--- config.mk ---
export PLATFORM = ihp-sg13g2
export DESIGN_NAME = rpsc_interlock_card
export DESIGN_NICKNAME = d
export VERILOG_FILES = /design/src/rtl/rpsc_interlock_card.sv
export SDC_FILE = /design/constraint.sdc
export NUM_CORES = 1
export LEC_CHECK = 0
export BUFFER_PORTS_ARGS = -buffer_cell sg13g2_buf_2
export CAP_MARGIN = 20
export CORE_MARGIN = 20
export CORE_UTILIZATION = 59
export DETAILED_ROUTE_END_ITERATION = 7
export PLACE_DENSITY = 0.84
export REMOVE_ABC_BUFFERS = 1
export SLEW_MARGIN = 10
export SYNTH_ARGS = -nofsm -noshare
export SYNTH_HDL_FRONTEND = slang
export SYNTH_SLANG_ARGS = --single-unit
--- constraint.sdc ---
create_clock -name clk -period 2 [get_ports clk]
set_input_delay 0.2 -clock clk [delete_from_list [all_inputs] [get_ports clk]]
set_output_delay 0.2 -clock clk [all_outputs]
set_load 0.02 [all_outputs]
--- src/rtl/rpsc_interlock_card.sv ---
// rpsc_interlock_card
//
// Parametrised RPSC interlock card. Collects N_CH fault requests coming from
// the power-supply and RF control cards. Each request is debounced and then
// latched. The latched faults, together with the external emergency input,
// drive a RUN / ALARM / EMERG state machine. The card also selects the anode
// over-current threshold: 5 A until tune-ok is established, 6 A after that.
//
// Optional feature: define RPSC_FIRST_FAULT_EN to build first-fault capture.
// Without it, o_first_fault and o_first_valid are tied to 0.
//
// Ports:
//   clk              rising-edge clock for every register
//   reset            synchronous, active-high reset
//   i_control        [N_CH] per-channel fault request, active high
//   i_external       external emergency request, active high, not debounced
//   i_not_tune_ok    raw "tune not OK", active high
//   i_i_an_5a        anode current > 5 A comparator
//   i_i_an_6a        anode current > 6 A comparator
//   i_ack            operator acknowledge, single-cycle pulse
//   o_not_alarm      high only in RUN
//   o_emergency      high only in EMERG
//   o_i_an_high      active-low anode over-current indication (registered)
//   o_alarm_latched  [N_CH] latched fault per channel
//   o_first_fault    [CW] index of the first qualified fault
//   o_first_valid    o_first_fault holds a capture
module rpsc_interlock_card #(
    parameter int N_CH       = 6,
    parameter int DEB_CYCLES = 4,
    parameter int TUNE_DLY   = 8,
    localparam int CW        = (N_CH > 1) ? $clog2(N_CH) : 1
) (
    input  logic            clk,
    input  logic            reset,
    input  logic [N_CH-1:0] i_control,
    input  logic            i_external,
    input  logic            i_not_tune_ok,
    input  logic            i_i_an_5a,
    input  logic            i_i_an_6a,
    input  logic            i_ack,
    output logic            o_not_alarm,
    output logic            o_emergency,
    output logic            o_i_an_high,
    output logic [N_CH-1:0] o_alarm_latched,
    output logic [CW-1:0]   o_first_fault,
    output logic            o_first_valid
);

    localparam int DW = $clog2(DEB_CYCLES + 1);
    localparam int TW = $clog2(TUNE_DLY + 1);
    localparam logic [DW-1:0] DEB_MAX  = DW'(DEB_CYCLES);
    localparam logic [DW-1:0] DEB_QUAL = DW'(DEB_CYCLES - 1);
    localparam logic [TW-1:0] TUNE_MAX = TW'(TUNE_DLY);

    typedef enum logic [1:0] {ST_RUN, ST_ALARM, ST_EMERG} state_t;

    state_t          state_q, state_d;
    logic [DW-1:0]   deb_cnt_q [N_CH];
    logic [DW-1:0]   deb_cnt_d [N_CH];
    logic [N_CH-1:0] qual;
    logic [N_CH-1:0] latched_q, latched_d;
    logic [TW-1:0]   tune_cnt_q, tune_cnt_d;
    logic            tune_ok;
    logic            an_high_q, an_high_d;

    // A channel is qualified on the edge where its counter reaches
    // DEB_CYCLES, and it stays qualified while the input remains high.
    // The counter saturates, so the >= test also covers the held case.
    always_comb begin
        for (int k = 0; k < N_CH; k++) begin
            qual[k] = i_control[k] && (deb_cnt_q[k] >= DEB_QUAL);
            if (!i_control[k]) begin
                deb_cnt_d[k] = '0;
            end else if (deb_cnt_q[k] != DEB_MAX) begin
                deb_cnt_d[k] = deb_cnt_q[k] + 1'b1;
            end else begin
                deb_cnt_d[k] = deb_cnt_q[k];
            end
        end
    end

    // An ack clears only the channels that are not qualified. A
    // qualification on the same edge as an ack always wins.
    always_comb begin
        latched_d = (i_ack ? (latched_q & qual) : latched_q) | qual;
    end

    // tune_ok drops combinationally on the first high sample. A rise of
    // i_not_tune_ok therefore restores the 5 A limit after a single edge.
    always_comb begin
        if (i_not_tune_ok) begin
            tune_cnt_d = '0;
        end else if (tune_cnt_q != TUNE_MAX) begin
            tune_cnt_d = tune_cnt_q + 1'b1;
        end else begin
            tune_cnt_d = tune_cnt_q;
        end
        tune_ok   = !i_not_tune_ok && (tune_cnt_q == TUNE_MAX);
        an_high_d = ~((~tune_ok & i_i_an_5a) | (tune_ok & i_i_an_6a));
    end

    // Next-state logic and state-decoded outputs. Transitions look at
    // latched_d, so an alarm becomes visible on the same edge it latches.
    always_comb begin
        state_d     = state_q;
        o_not_alarm = 1'b0;
        o_emergency = 1'b0;
        if (i_external) begin
            state_d = ST_EMERG;
        end else begin
            case (state_q)
                ST_RUN: begin
                    if (|latched_d) state_d = ST_ALARM;
                end
                ST_ALARM: begin
                    if (i_ack && (latched_d == '0)) state_d = ST_RUN;
                end
                ST_EMERG: begin
                    if (i_ack) state_d = (|latched_d) ? ST_ALARM : ST_RUN;
                end
                default: state_d = ST_RUN;
            endcase
        end
        case (state_q)
            ST_RUN:   o_not_alarm = 1'b1;
            ST_EMERG: o_emergency = 1'b1;
            default:  ;
        endcase
    end

    always_ff @(posedge clk) begin
        if (reset) begin
            state_q    <= ST_RUN;
            latched_q  <= '0;
            tune_cnt_q <= '0;
            an_high_q  <= 1'b1;
            for (int k = 0; k < N_CH; k++) deb_cnt_q[k] <= '0;
        end else begin
            state_q    <= state_d;
            latched_q  <= latched_d;
            tune_cnt_q <= tune_cnt_d;
            an_high_q  <= an_high_d;
            for (int k = 0; k < N_CH; k++) deb_cnt_q[k] <= deb_cnt_d[k];
        end
    end

    assign o_alarm_latched = latched_q;
    assign o_i_an_high     = an_high_q;

`ifdef RPSC_FIRST_FAULT_EN
    logic [CW-1:0]   ff_q, ff_d;
    logic            ffv_q, ffv_d;
    logic [N_CH-1:0] new_set;

    function automatic logic [CW-1:0] lowest_idx(input logic [N_CH-1:0] v);
        logic [CW-1:0] res;
        res = '0;
        for (int k = N_CH - 1; k >= 0; k--) begin
            if (v[k]) res = CW'(k);
        end
        return res;
    endfunction

    // The capture is taken only from bits that set on this edge, so that
    // faults already latched can never overwrite it.
    always_comb begin
        new_set = qual & ~latched_q;
        ff_d    = ff_q;
        ffv_d   = ffv_q;
        if ((state_d == ST_RUN) && (state_q != ST_RUN)) begin
            ff_d  = '0;
            ffv_d = 1'b0;
        end else if (!ffv_q && (|new_set)) begin
            ff_d  = lowest_idx(new_set);
            ffv_d = 1'b1;
        end
    end

    always_ff @(posedge clk) begin
        if (reset) begin
            ff_q  <= '0;
            ffv_q <= 1'b0;
        end else begin
            ff_q  <= ff_d;
            ffv_q <= ffv_d;
        end
    end

    assign o_first_fault = ff_q;
    assign o_first_valid = ffv_q;
`else
    assign o_first_fault = '0;
    assign o_first_valid = 1'b0;
`endif

endmodule

==> results.yml, run 1 <==
power:
  leakage_nw: 68.16
  irDropWorstVdd_uv: 2286
  p_sw_w: 0.0001719
  power_density_nw_per_um2: 372.2
  total_power_w: 0.001139
  p_comb_frac: 0.052
  internal-power_w: 0.0009672
  p_clk_frac: 0.190
  p_sw_frac: 0.1509
  seqPwrFrac: 0.758
critical_path:
  worstSetupStartpoint: "state_q[1]$_SDFFE_PP0P_"
  rrSetupSlack_ns: 1.21
  crit_type: "reg -> out"
  endpoint: "o_emergency"
  worstPathRequired_ns: 1.80
  crit_path_end_kind: "output pin"
  critPathMaxFanout: 3
  reg2reg_depth: 4
  cp_data_arrival_time_ns: 0.71
  r2r_start: "tune_cnt_q[1]$_SDFFE_PP0P_"
  start_kind: "flip-flop"
  worstReg2RegEnd: "o_i_an_high$_SDFF_PP1_"
clocking:
  cts_resized: 0
  clockBufferDepth: 2
  clock_latency_ns: 0.23
  cts.htree.levels: 3
  cts_root_buffer: "buf_2"
  postCtsSetupBuffers: 0
  clkTransAtPathRegs_ns: 0.05
  cts_hold_buf: 0
  cts_buffers: 9
  tritoncts: "done"
  cts_sinks: 31
outcome:
  outcome: "finished clean"
yosys:
  synth_seq_cells: 31
  ys_seq_area_frac: 0.5894
  synth.avg_cell_area_um2: 18.14
  synthDistinctLibCells: 24
  yosysWarnings: 1
  synthesis.area_um2: 2576
  synthCells: 142
cells_and_area:
  fin_nets: 216
  antenna_cells: 0
  post-route-cell-area_um2: 3061
  area_growth_pct: 18.80
  final_layout_size_suffix_gt1_frac: 0.1634
grt:
  grt_overflow_total: 0
  grt_pass1_wl_mm: 6.782
  grt_antenna_before_repair: 0
  grt_max_degree: 9
  grt_pass1_vias: 1113
  grt_usage: 0.05882
timing:
  tightest_slew_ns: 0.1501
  fin_crit_sh: 0.4529
  rsz0062_at_grt: "false"
  setup_viol: 0
  drv_fanout: 0
  timing.setup.tns_ns: 0
  fin_skew_ns: 0.004762
  period_needed_ns: 0.9057
  hold_violations: 0
  relSlewSlack: 0.9402
  timing.fmax_mhz: 1104
  drv_slew: 0
  whs_ns: 0.1254
floorplanning:
  die_area_um2: 11250
  dieWidth_um: 106.1
  die_h_um: 106.1
  start_util: 0.6478
  num_io_pins: 26
  core_area_um2: 3977
  rows: 16
  taps: 0
route:
  firstDrtPassIters: 4
  route.final.wire_length_mm: 4.176
  wl_per_cell_um: 20.67
  vias_per_cell: 5.267
  drc: 0
  drtIter0Drc: 52
  final_antenna_net_count: 0
  num_vias: 1064
placed_design:
  port_buffers: 21
  gp_congestion: 0.4731
  dp_hpwl_mm: 3.451
  placed_cell_area_um2: 2974
flow_run:
  drv_cap: 0
hold_path:
  hold_path_class: "in -> reg"
layer usage:
metal / wire [µm] / share of wire / up-vias / global-route usage
Metal3: 1659 / 0.40 / 23 / 0.08394
Metal4: 109 / 0.026 / 0 / 0
Metal1: - / - / 569 / -
Metal5: 0 / 0 / - / 0
Metal2: 2408 / 0.58 / 472 / 0.1617
cell type report:
type	instances	area, µm²
clock buffers	9	81.65
clock inverters	1	5.443
repair buffers	23	205.0
fillers	189	916.3
flip-flops and latches	31	1519
multi-input cells	98	968.9
tie cells	35	254.0
inverters	5	27.22
registers in the layout, summed over array words and instances, names as in the netlist:
signal	cells
deb_cnt_q	18
o_alarm_latched	6
tune_cnt_q	4
state_q	2
o_i_an_high	1
through the flow:
stage / std cells / utilization / worst slack [ns]
after floorplan: 169 / - / 1.285
final: 202 / 0.7696 / 1.094
after global placement: 192 / 0.7477 / 1.071
after CTS: 202 / 0.7696 / 1.066
after global routing: 202 / 0.7696 / 1.009
after detailed placement: 192 / 0.7477 / 0.9785
logic make-up after synthesis:
kind of cell,synth area share
multiplexers,0.007042
AO/OA/AOI/OAI,0.05210
flip-flops,0.5894
AND/OR/NAND/NOR,0.2324
other,0.005634
XOR/XNOR,0.08451
buffers and inverters,0.02887
power groups by stage:
stage	clock (W)	combinational (W)	sequential (W)
final	0.000217	0.0000590	0.000864
after CTS	0.000224	0.0000577	0.000863
after detailed placement	0	0.0000573	0.000875
after global routing	0.000249	0.0000666	0.000863
after global placement	0	0.0000548	0.000874
after floorplan	0	0.0000343	0.000873
cells in the final DEF (no fill, tap or decap):
cell      netlist  final
nor4_2          1      1
nand2_1         9      9
nor4_1          2      2
xnor2_1         7      7
nor2_1         17     17
a21oi_1         7      7
tielo           1      4
nand4_1         1      1
buf_1           4      2
nor2b_1        11     11
nand2b_1       13     13
dfrbpq_1       31     31
inv_1           5      6
a221oi_1        1      1
a22oi_1         1      1
buf_2           2     30
and2_1          1      1
nor3_1          9      9
nand3_1         2      2
xor2_1          8      8
nand2b_2        2      2
mux2_1          1      1
tiehi           1     31
o21ai_1         5      5
how the worst min path moves through the flow:
stage	slack [ns]	endpoint	depth (start not counted)	start
2_1_floorplan	0.25	o_alarm_latched[1]$_SDFF_PP0_	1	reset
3_3_place_gp	0.27	deb_cnt_q[5][0]$_SDFFE_PP0P_	1	deb_cnt_q[5][0]$_SDFFE_PP0P_
3_5_place_dp	0.30	deb_cnt_q[5][0]$_SDFFE_PP0P_	1	deb_cnt_q[5][0]$_SDFFE_PP0P_
4_1_cts	0.11	tune_cnt_q[2]$_SDFFE_PP0P_	2	reset
5_1_grt	0.10	tune_cnt_q[2]$_SDFFE_PP0P_	2	reset
6_report	0.13	tune_cnt_q[2]$_SDFFE_PP0P_	2	reset
cell usage after synthesis (all sizes together):
cell type / n / area, µm²
xnor2: 7 / 101.6
nand2: 9 / 65.32
nor4: 3 / 43.55
nor2b: 11 / 99.79
o21ai: 5 / 45.36
nand2b: 15 / 147.0
tielo: 1 / 7.258
and2: 1 / 9.072
xor2: 8 / 116.1
dfrbpq: 31 / 1519
nor3: 9 / 81.65
a21oi: 7 / 63.50
nand4: 1 / 10.89
nand3: 2 / 18.14
tiehi: 1 / 7.258
mux2: 1 / 18.14
buf: 6 / 47.17
a22oi: 1 / 10.85
nor2: 17 / 123.4
inv: 5 / 27.22
a221oi: 1 / 14.52
critical path: stages (launching register included):
cell	delay, ns
dfrbpq_1	0.20
nor2b_1	0.14
buf_2	0.13
Note: power is estimated with default switching activity, not from simulation.
==> run 2: changes to the inputs <==
--- a/config.mk
+++ b/config.mk
@@ -8,9 +8,9 @@
 export BUFFER_PORTS_ARGS = -buffer_cell sg13g2_buf_2
 export CAP_MARGIN = 20
 export CORE_MARGIN = 20
-export CORE_UTILIZATION = 59
+export CORE_UTILIZATION = 49
 export DETAILED_ROUTE_END_ITERATION = 7
-export PLACE_DENSITY = 0.84
+export PLACE_DENSITY = 0.74
 export REMOVE_ABC_BUFFERS = 1
 export SLEW_MARGIN = 10
 export SYNTH_ARGS = -nofsm -noshare
==> constraint.sdc (replaced) <==
create_clock -name clk -period 0.8 [get_ports clk]
set_input_delay 0.08 -clock clk [delete_from_list [all_inputs] [get_ports clk]]
set_output_delay 0.08 -clock clk [all_outputs]
set_load 0.02 [all_outputs]
==> results.yml, run 2 (same netlist as run 1, synthesis figures left out) <==
outcome:
  outcome: "finished clean"
timing:
  fin_skew_ns: 0.003158
  timing.fmax_mhz: 1317
  whs_ns: 0.02963
  tightest_slew_ns: 0.1360
  hold_violations: 0
  relSlewSlack: 0.9457
  rsz0062_at_grt: "true"
  fin_crit_sh: 0.9489
  setup_viol: 0
  period_needed_ns: 0.7591
  drv_slew: 0
  drv_fanout: 0
placed_design:
  port_buffers: 21
  gp_congestion: 0.4730
  place_inst: 193
  dp_hpwl_mm: 3.169
power:
  total_power_w: 0.003071
  power_density_nw_per_um2: 973.7
  internal-power_w: 0.002622
  p_sw_w: 0.0004480
  p_clk_frac: 0.244
  p_sw_frac: 0.1459
  irDropWorstVdd_uv: 4611
  p_comb_frac: 0.050
  seqPwrFrac: 0.706
  leakage_nw: 121.7
clocking:
  tritoncts: "done"
  cts_root_buffer: "buf_4"
  clkTransAtPathRegs_ns: 0.04
  cts.htree.levels: 3
  clock_latency_ns: 0.21
  cts_sinks: 31
  cts_hold_buf: 0
  clockBufferDepth: 2
  cts_buffers: 9
  postCtsSetupBuffers: 0
grt:
  top_usage_layer: "Metal2"
  grt_antenna_before_repair: 0
  grt_max_degree: 9
  metal2_usage: 0.1284
  grt_pass1_vias: 1120
  grt_usage: 0.04696
  use_metal3: 0.06751
  use_metal4: 0
  grt_overflow_total: 0
  grt_pass1_wl_mm: 6.494
floorplanning:
  num_io_pins: 26
  die_area_um2: 12660
  core_area_um2: 4899
  taps: 0
  dieWidth_um: 112.5
  rows: 18
  die_h_um: 112.5
  start_util: 0.5259
route:
  num_vias: 1020
  vias_per_cell: 5.025
  final_antenna_net_count: 0
  route.final.wire_length_mm: 4.030
  firstDrtPassIters: 4
  wl_per_cell_um: 19.85
  drtIter0Drc: 46
  drc: 0
critical_path:
  reg2reg_depth: 4
  crit_chain: "nand2b_2, nor4_2, mux2_1, nand2b_2"
  crit_path_end_kind: "flip-flop"
  cp_data_arrival_time_ns: 0.86
  worstPathRequired_ns: 0.90
  cp.depth: 4
  crit_buf_inv: 0
  crit_path_top_delay_cell: "dfrbpq_2"
  crit_family: "simple AND/OR/NAND/NOR gates"
  crit_type: "reg -> reg"
  cpMostUsedCell: "nand2b_2"
  start_kind: "flip-flop"
  critPathMaxFanout: 4
  cp_slowest_stage_delay_ns: 0.20
cells_and_area:
  largest_register_ffs: 18
  num-fill-cells: 256
  area_growth_pct: 22.39
  fin_cells: 203
  layout_common_cells: "tiehi, dfrbpq_1, buf_2, nor2_1, nand2b_1"
  layout_commonest_cell: "tiehi"
  fin_nets: 217
  final_layout_size_suffix_gt1_frac: 0.1872
  top_register: "deb_cnt_q"
  antenna_cells: 0
hold_path:
  hold_path_class: "in -> reg"
  min_path_cells: 2
flow_run:
  drv_cap: 0
==> run 2: cell count changes in the layout (fill, tap and decap cells not counted) <==
cell | previous run | this run
buf_4 | 0 | 9
a21oi_2 | 0 | 1
buf_8 | 0 | 1
dfrbpq_2 | 0 | 2
nor4_2 | 1 | 2
nor4_1 | 2 | 1
dfrbpq_1 | 31 | 29
buf_2 | 30 | 21
a21oi_1 | 7 | 6
==> run 2: worst paths after layout <==
kind,start,endpoint,slack (ns)
hold reg to reg,deb_cnt_q[5][0]$_SDFFE_PP0P_,deb_cnt_q[5][0]$_SDFFE_PP0P_,0.29
setup / recovery,tune_cnt_q[1]$_SDFFE_PP0P_,o_i_an_high$_SDFF_PP1_,0.04
setup reg to reg,tune_cnt_q[1]$_SDFFE_PP0P_,o_i_an_high$_SDFF_PP1_,0.04
hold / removal,i_not_tune_ok,tune_cnt_q[0]$_SDFFE_PP0P_,0.03
==> run 2: final cells by class <==
| type | instances | area (µm²) | area share |
|---|---|---|---|
| flip-flops and latches | 31 | 1522 | 0.4827 |
| multi-input cells | 98 | 985.2 | 0.3124 |
| tie cells | 35 | 254.0 | 0.08055 |
| repair buffers | 24 | 228.6 | 0.07250 |
| clock buffers | 9 | 130.6 | 0.04143 |
| inverters | 5 | 27.22 | 0.008631 |
| clock inverters | 1 | 5.443 | 0.001726 |
==> run 2: repair_timing <==
action | 4_1_cts | 5_1_grt
cloned | 0 | 0
setup endpoints to repair | 1 | 2
pin swaps | 0 | 4
gates resized for setup | 1 | 3
==> run 2: per-layer routing <==
metal	vias to the layer above	wire [µm]
Metal1	572	-
Metal2	440	2429
Metal3	8	1567
Metal4	0	33
Metal5	-	0
==> run 2: through the flow <==
stage                     instance area (µm²)   TNS (ns)    util  setup WS [ns]
after floorplan                          2769          0       -        0.08451
after global routing                     3153  -0.005499  0.6437      -0.005499
after global placement                   2997   -0.01024  0.6119       -0.01024
after CTS                                3144          0  0.6419        0.02275
after detailed placement                 2997  -0.004457  0.6119      -0.004457
final                                    3153          0  0.6437        0.04087
==> run 2: worst register-to-register path, stage by stage (launching register included) <==
cell      delay [ns]
dfrbpq_2        0.20
nand2b_2        0.11
nor4_2          0.11
mux2_1          0.20
nand2b_2        0.03
==> run 2: power groups by stage <==
stage          Sequential [W]  Combinational (W)  Clock, W
2_1_floorplan         0.00218          0.0000857         0
5_1_grt               0.00217           0.000173  0.000828
3_5_place_dp          0.00219           0.000148         0
6_report              0.00217           0.000153  0.000750
4_1_cts               0.00216           0.000150  0.000774
3_3_place_gp          0.00218           0.000144         0
==> run 3: changes to the inputs <==
--- a/config.mk
+++ b/config.mk
@@ -11,7 +11,6 @@
 export CORE_UTILIZATION = 49
 export DETAILED_ROUTE_END_ITERATION = 7
 export PLACE_DENSITY = 0.74
-export REMOVE_ABC_BUFFERS = 1
 export SLEW_MARGIN = 10
 export SYNTH_ARGS = -nofsm -noshare
 export SYNTH_HDL_FRONTEND = slang
==> results.yml, run 3 (same netlist as run 1, synthesis figures left out) <==
outcome:
  outcome: "finished clean"
clocking:
  cts_buffers: 9
  cts_sinks: 31
  cts.htree.levels: 3
  cts_root_buffer: "buf_4"
  tritoncts: "done"
  clock_latency_ns: 0.21
  clkTransAtPathRegs_ns: 0.04
  postCtsSetupBuffers: 0
  clockBufferDepth: 2
route:
  metal3WireLength_mm: 1.652
  top_layer_used: "Metal4"
  num_vias: 1030
  metal2_length_mm: 2.398
  vias_per_cell: 5.024
  wl_metal4_um: 63
  firstDrtPassIters: 4
  drc: 0
  wl_per_cell_um: 20.07
  drtIter0Drc: 70
  route.final.wire_length_mm: 4.114
  final_antenna_net_count: 0
floorplanning:
  start_util: 0.5259
  rows: 18
  num_io_pins: 26
  die_h_um: 112.5
  core_area_um2: 4899
  die_area_um2: 12660
  dieWidth_um: 112.5
  taps: 0
timing:
  timing.fmax_mhz: 1295
  fin_skew_ns: 0.003111
  setup_viol: 0
  period_needed_ns: 0.7722
  relSlewSlack: 0.9332
  fin_crit_sh: 0.9653
  drv_fanout: 0
  whs_ns: 0.03341
  tightest_slew_ns: 0.1676
  drv_slew: 0
  hold_violations: 0
  rsz0062_at_grt: "true"
hold_path:
  hold_path_class: "in -> reg"
  min_from: "i_not_tune_ok"
grt:
  grt_antenna_before_repair: 0
  grt_pass1_wl_mm: 6.825
  grt_max_degree: 9
  grt_usage: 0.05111
  grt_pass1_vias: 1115
  grt_overflow_total: 0
cells_and_area:
  largest_register_ffs: 18
  antenna_cells: 0
  fin_util: 0.6481
  layout_common_cells: "tiehi, dfrbpq_1, buf_2, nor2_1, nand2b_1"
  final_layout_size_suffix_gt1_frac: 0.2195
  top_register: "deb_cnt_q"
  layout_commonest_cell: "tiehi"
  fin_nets: 219
  area_growth_pct: 23.24
critical_path:
  worstSetupStartpoint: "deb_cnt_q[3][0]$_SDFFE_PP0P_"
  critPathMaxFanout: 4
  cp_slowest_stage_delay_ns: 0.20
  crit_chain: "a21oi_2, o21ai_1, nor4_2, a21oi_1"
  start_kind: "flip-flop"
  crit_type: "reg -> reg"
  r2r_start: "deb_cnt_q[3][0]$_SDFFE_PP0P_"
  crit_path_top_delay_cell: "dfrbpq_2"
  worstPathRequired_ns: 0.89
  crit_path_end_kind: "flip-flop"
  cp_data_arrival_time_ns: 0.86
power:
  leakage_nw: 122.4
  irDropWorstVdd_uv: 7944
  power_density_nw_per_um2: 970.0
placed_design:
  port_buffers: 21
  gp_congestion: 0.4942
  dp_hpwl_mm: 3.268
flow_run:
  drv_cap: 0
## run 3: changes by cell type in the layout (fill, tap and decap cells not counted), sizes merged
| cell | change |
|---|---|
| buf | +2 |
## run 3: routing by layer
| layer | vias to the layer above | GRT usage |
|---|---|---|
| Metal1 | 573 | - |
| Metal2 | 446 | 0.1373 |
| Metal3 | 11 | 0.07530 |
| Metal4 | 0 | 0 |
| Metal5 | - | 0 |
## run 3: layout make-up
type                            instances  area, µm²
Clock buffer                            9      130.6
Clock inverter                          1      5.443
Fill cell                             252       1724
Inverter                                5      27.22
Multi-Input combinational cell         98      999.7
Sequential cell                        31       1530
Tie cell                               35      254.0
Timing Repair Buffer                   26      228.6
## run 3: path summary, 6_finish.rpt
| check | depth (start not counted) | slack [ns] | end |
|---|---|---|---|
| worst min-delay path | 2 | 0.03 | tune_cnt_q[2]$_SDFFE_PP0P_ |
| worst max-delay path | 4 | 0.03 | state_q[0]$_SDFFE_PP0P_ |
| worst min register to register | 1 | 0.29 | deb_cnt_q[0][0]$_SDFFE_PP0P_ |
| worst max register to register | 4 | 0.03 | state_q[0]$_SDFFE_PP0P_ |
## run 3: stage by stage
stage / setup slack, ns / TNS (ns) / cell area (µm²) / instances / total power, W
after floorplan: 0.08372 / 0 / 2816 / 175 / 0.002280
after global placement: 0.04088 / 0 / 3005 / 196 / 0.002326
after detailed placement: -0.03948 / -0.03948 / 3005 / 196 / 0.002333
after CTS: 0.005229 / 0 / 3159 / 206 / 0.003096
after global routing: -0.02233 / -0.02531 / 3175 / 205 / 0.003189
final: 0.02777 / 0 / 3175 / 205 / 0.003080
## run 3: timing repair
action | 4_1_cts | 5_1_grt
pin swaps | 3 | 5
hold buffers | 0 | 0
resized for setup | 3 | 8
hold endpoints to repair | 0 | 0
setup endpoints to repair | 1 | 4
## run 3: report_power, final
part | switching [W] | total, W | internal, W
clock network | 0.000343 | 0.000757 | 0.000414
logic | 0.0000877 | 0.000155 | 0.0000668
registers | 0.0000249 | 0.00217 | 0.00214
total | 0.000455 | 0.00308 | 0.00262
## run 3: critical path: cells and delay by family (launching register included)
family	cells	cell delay (ns)
AO/OA/AOI/OAI	3	0.28
AND/OR/NAND/NOR	1	0.17
flip-flops	1	0.20
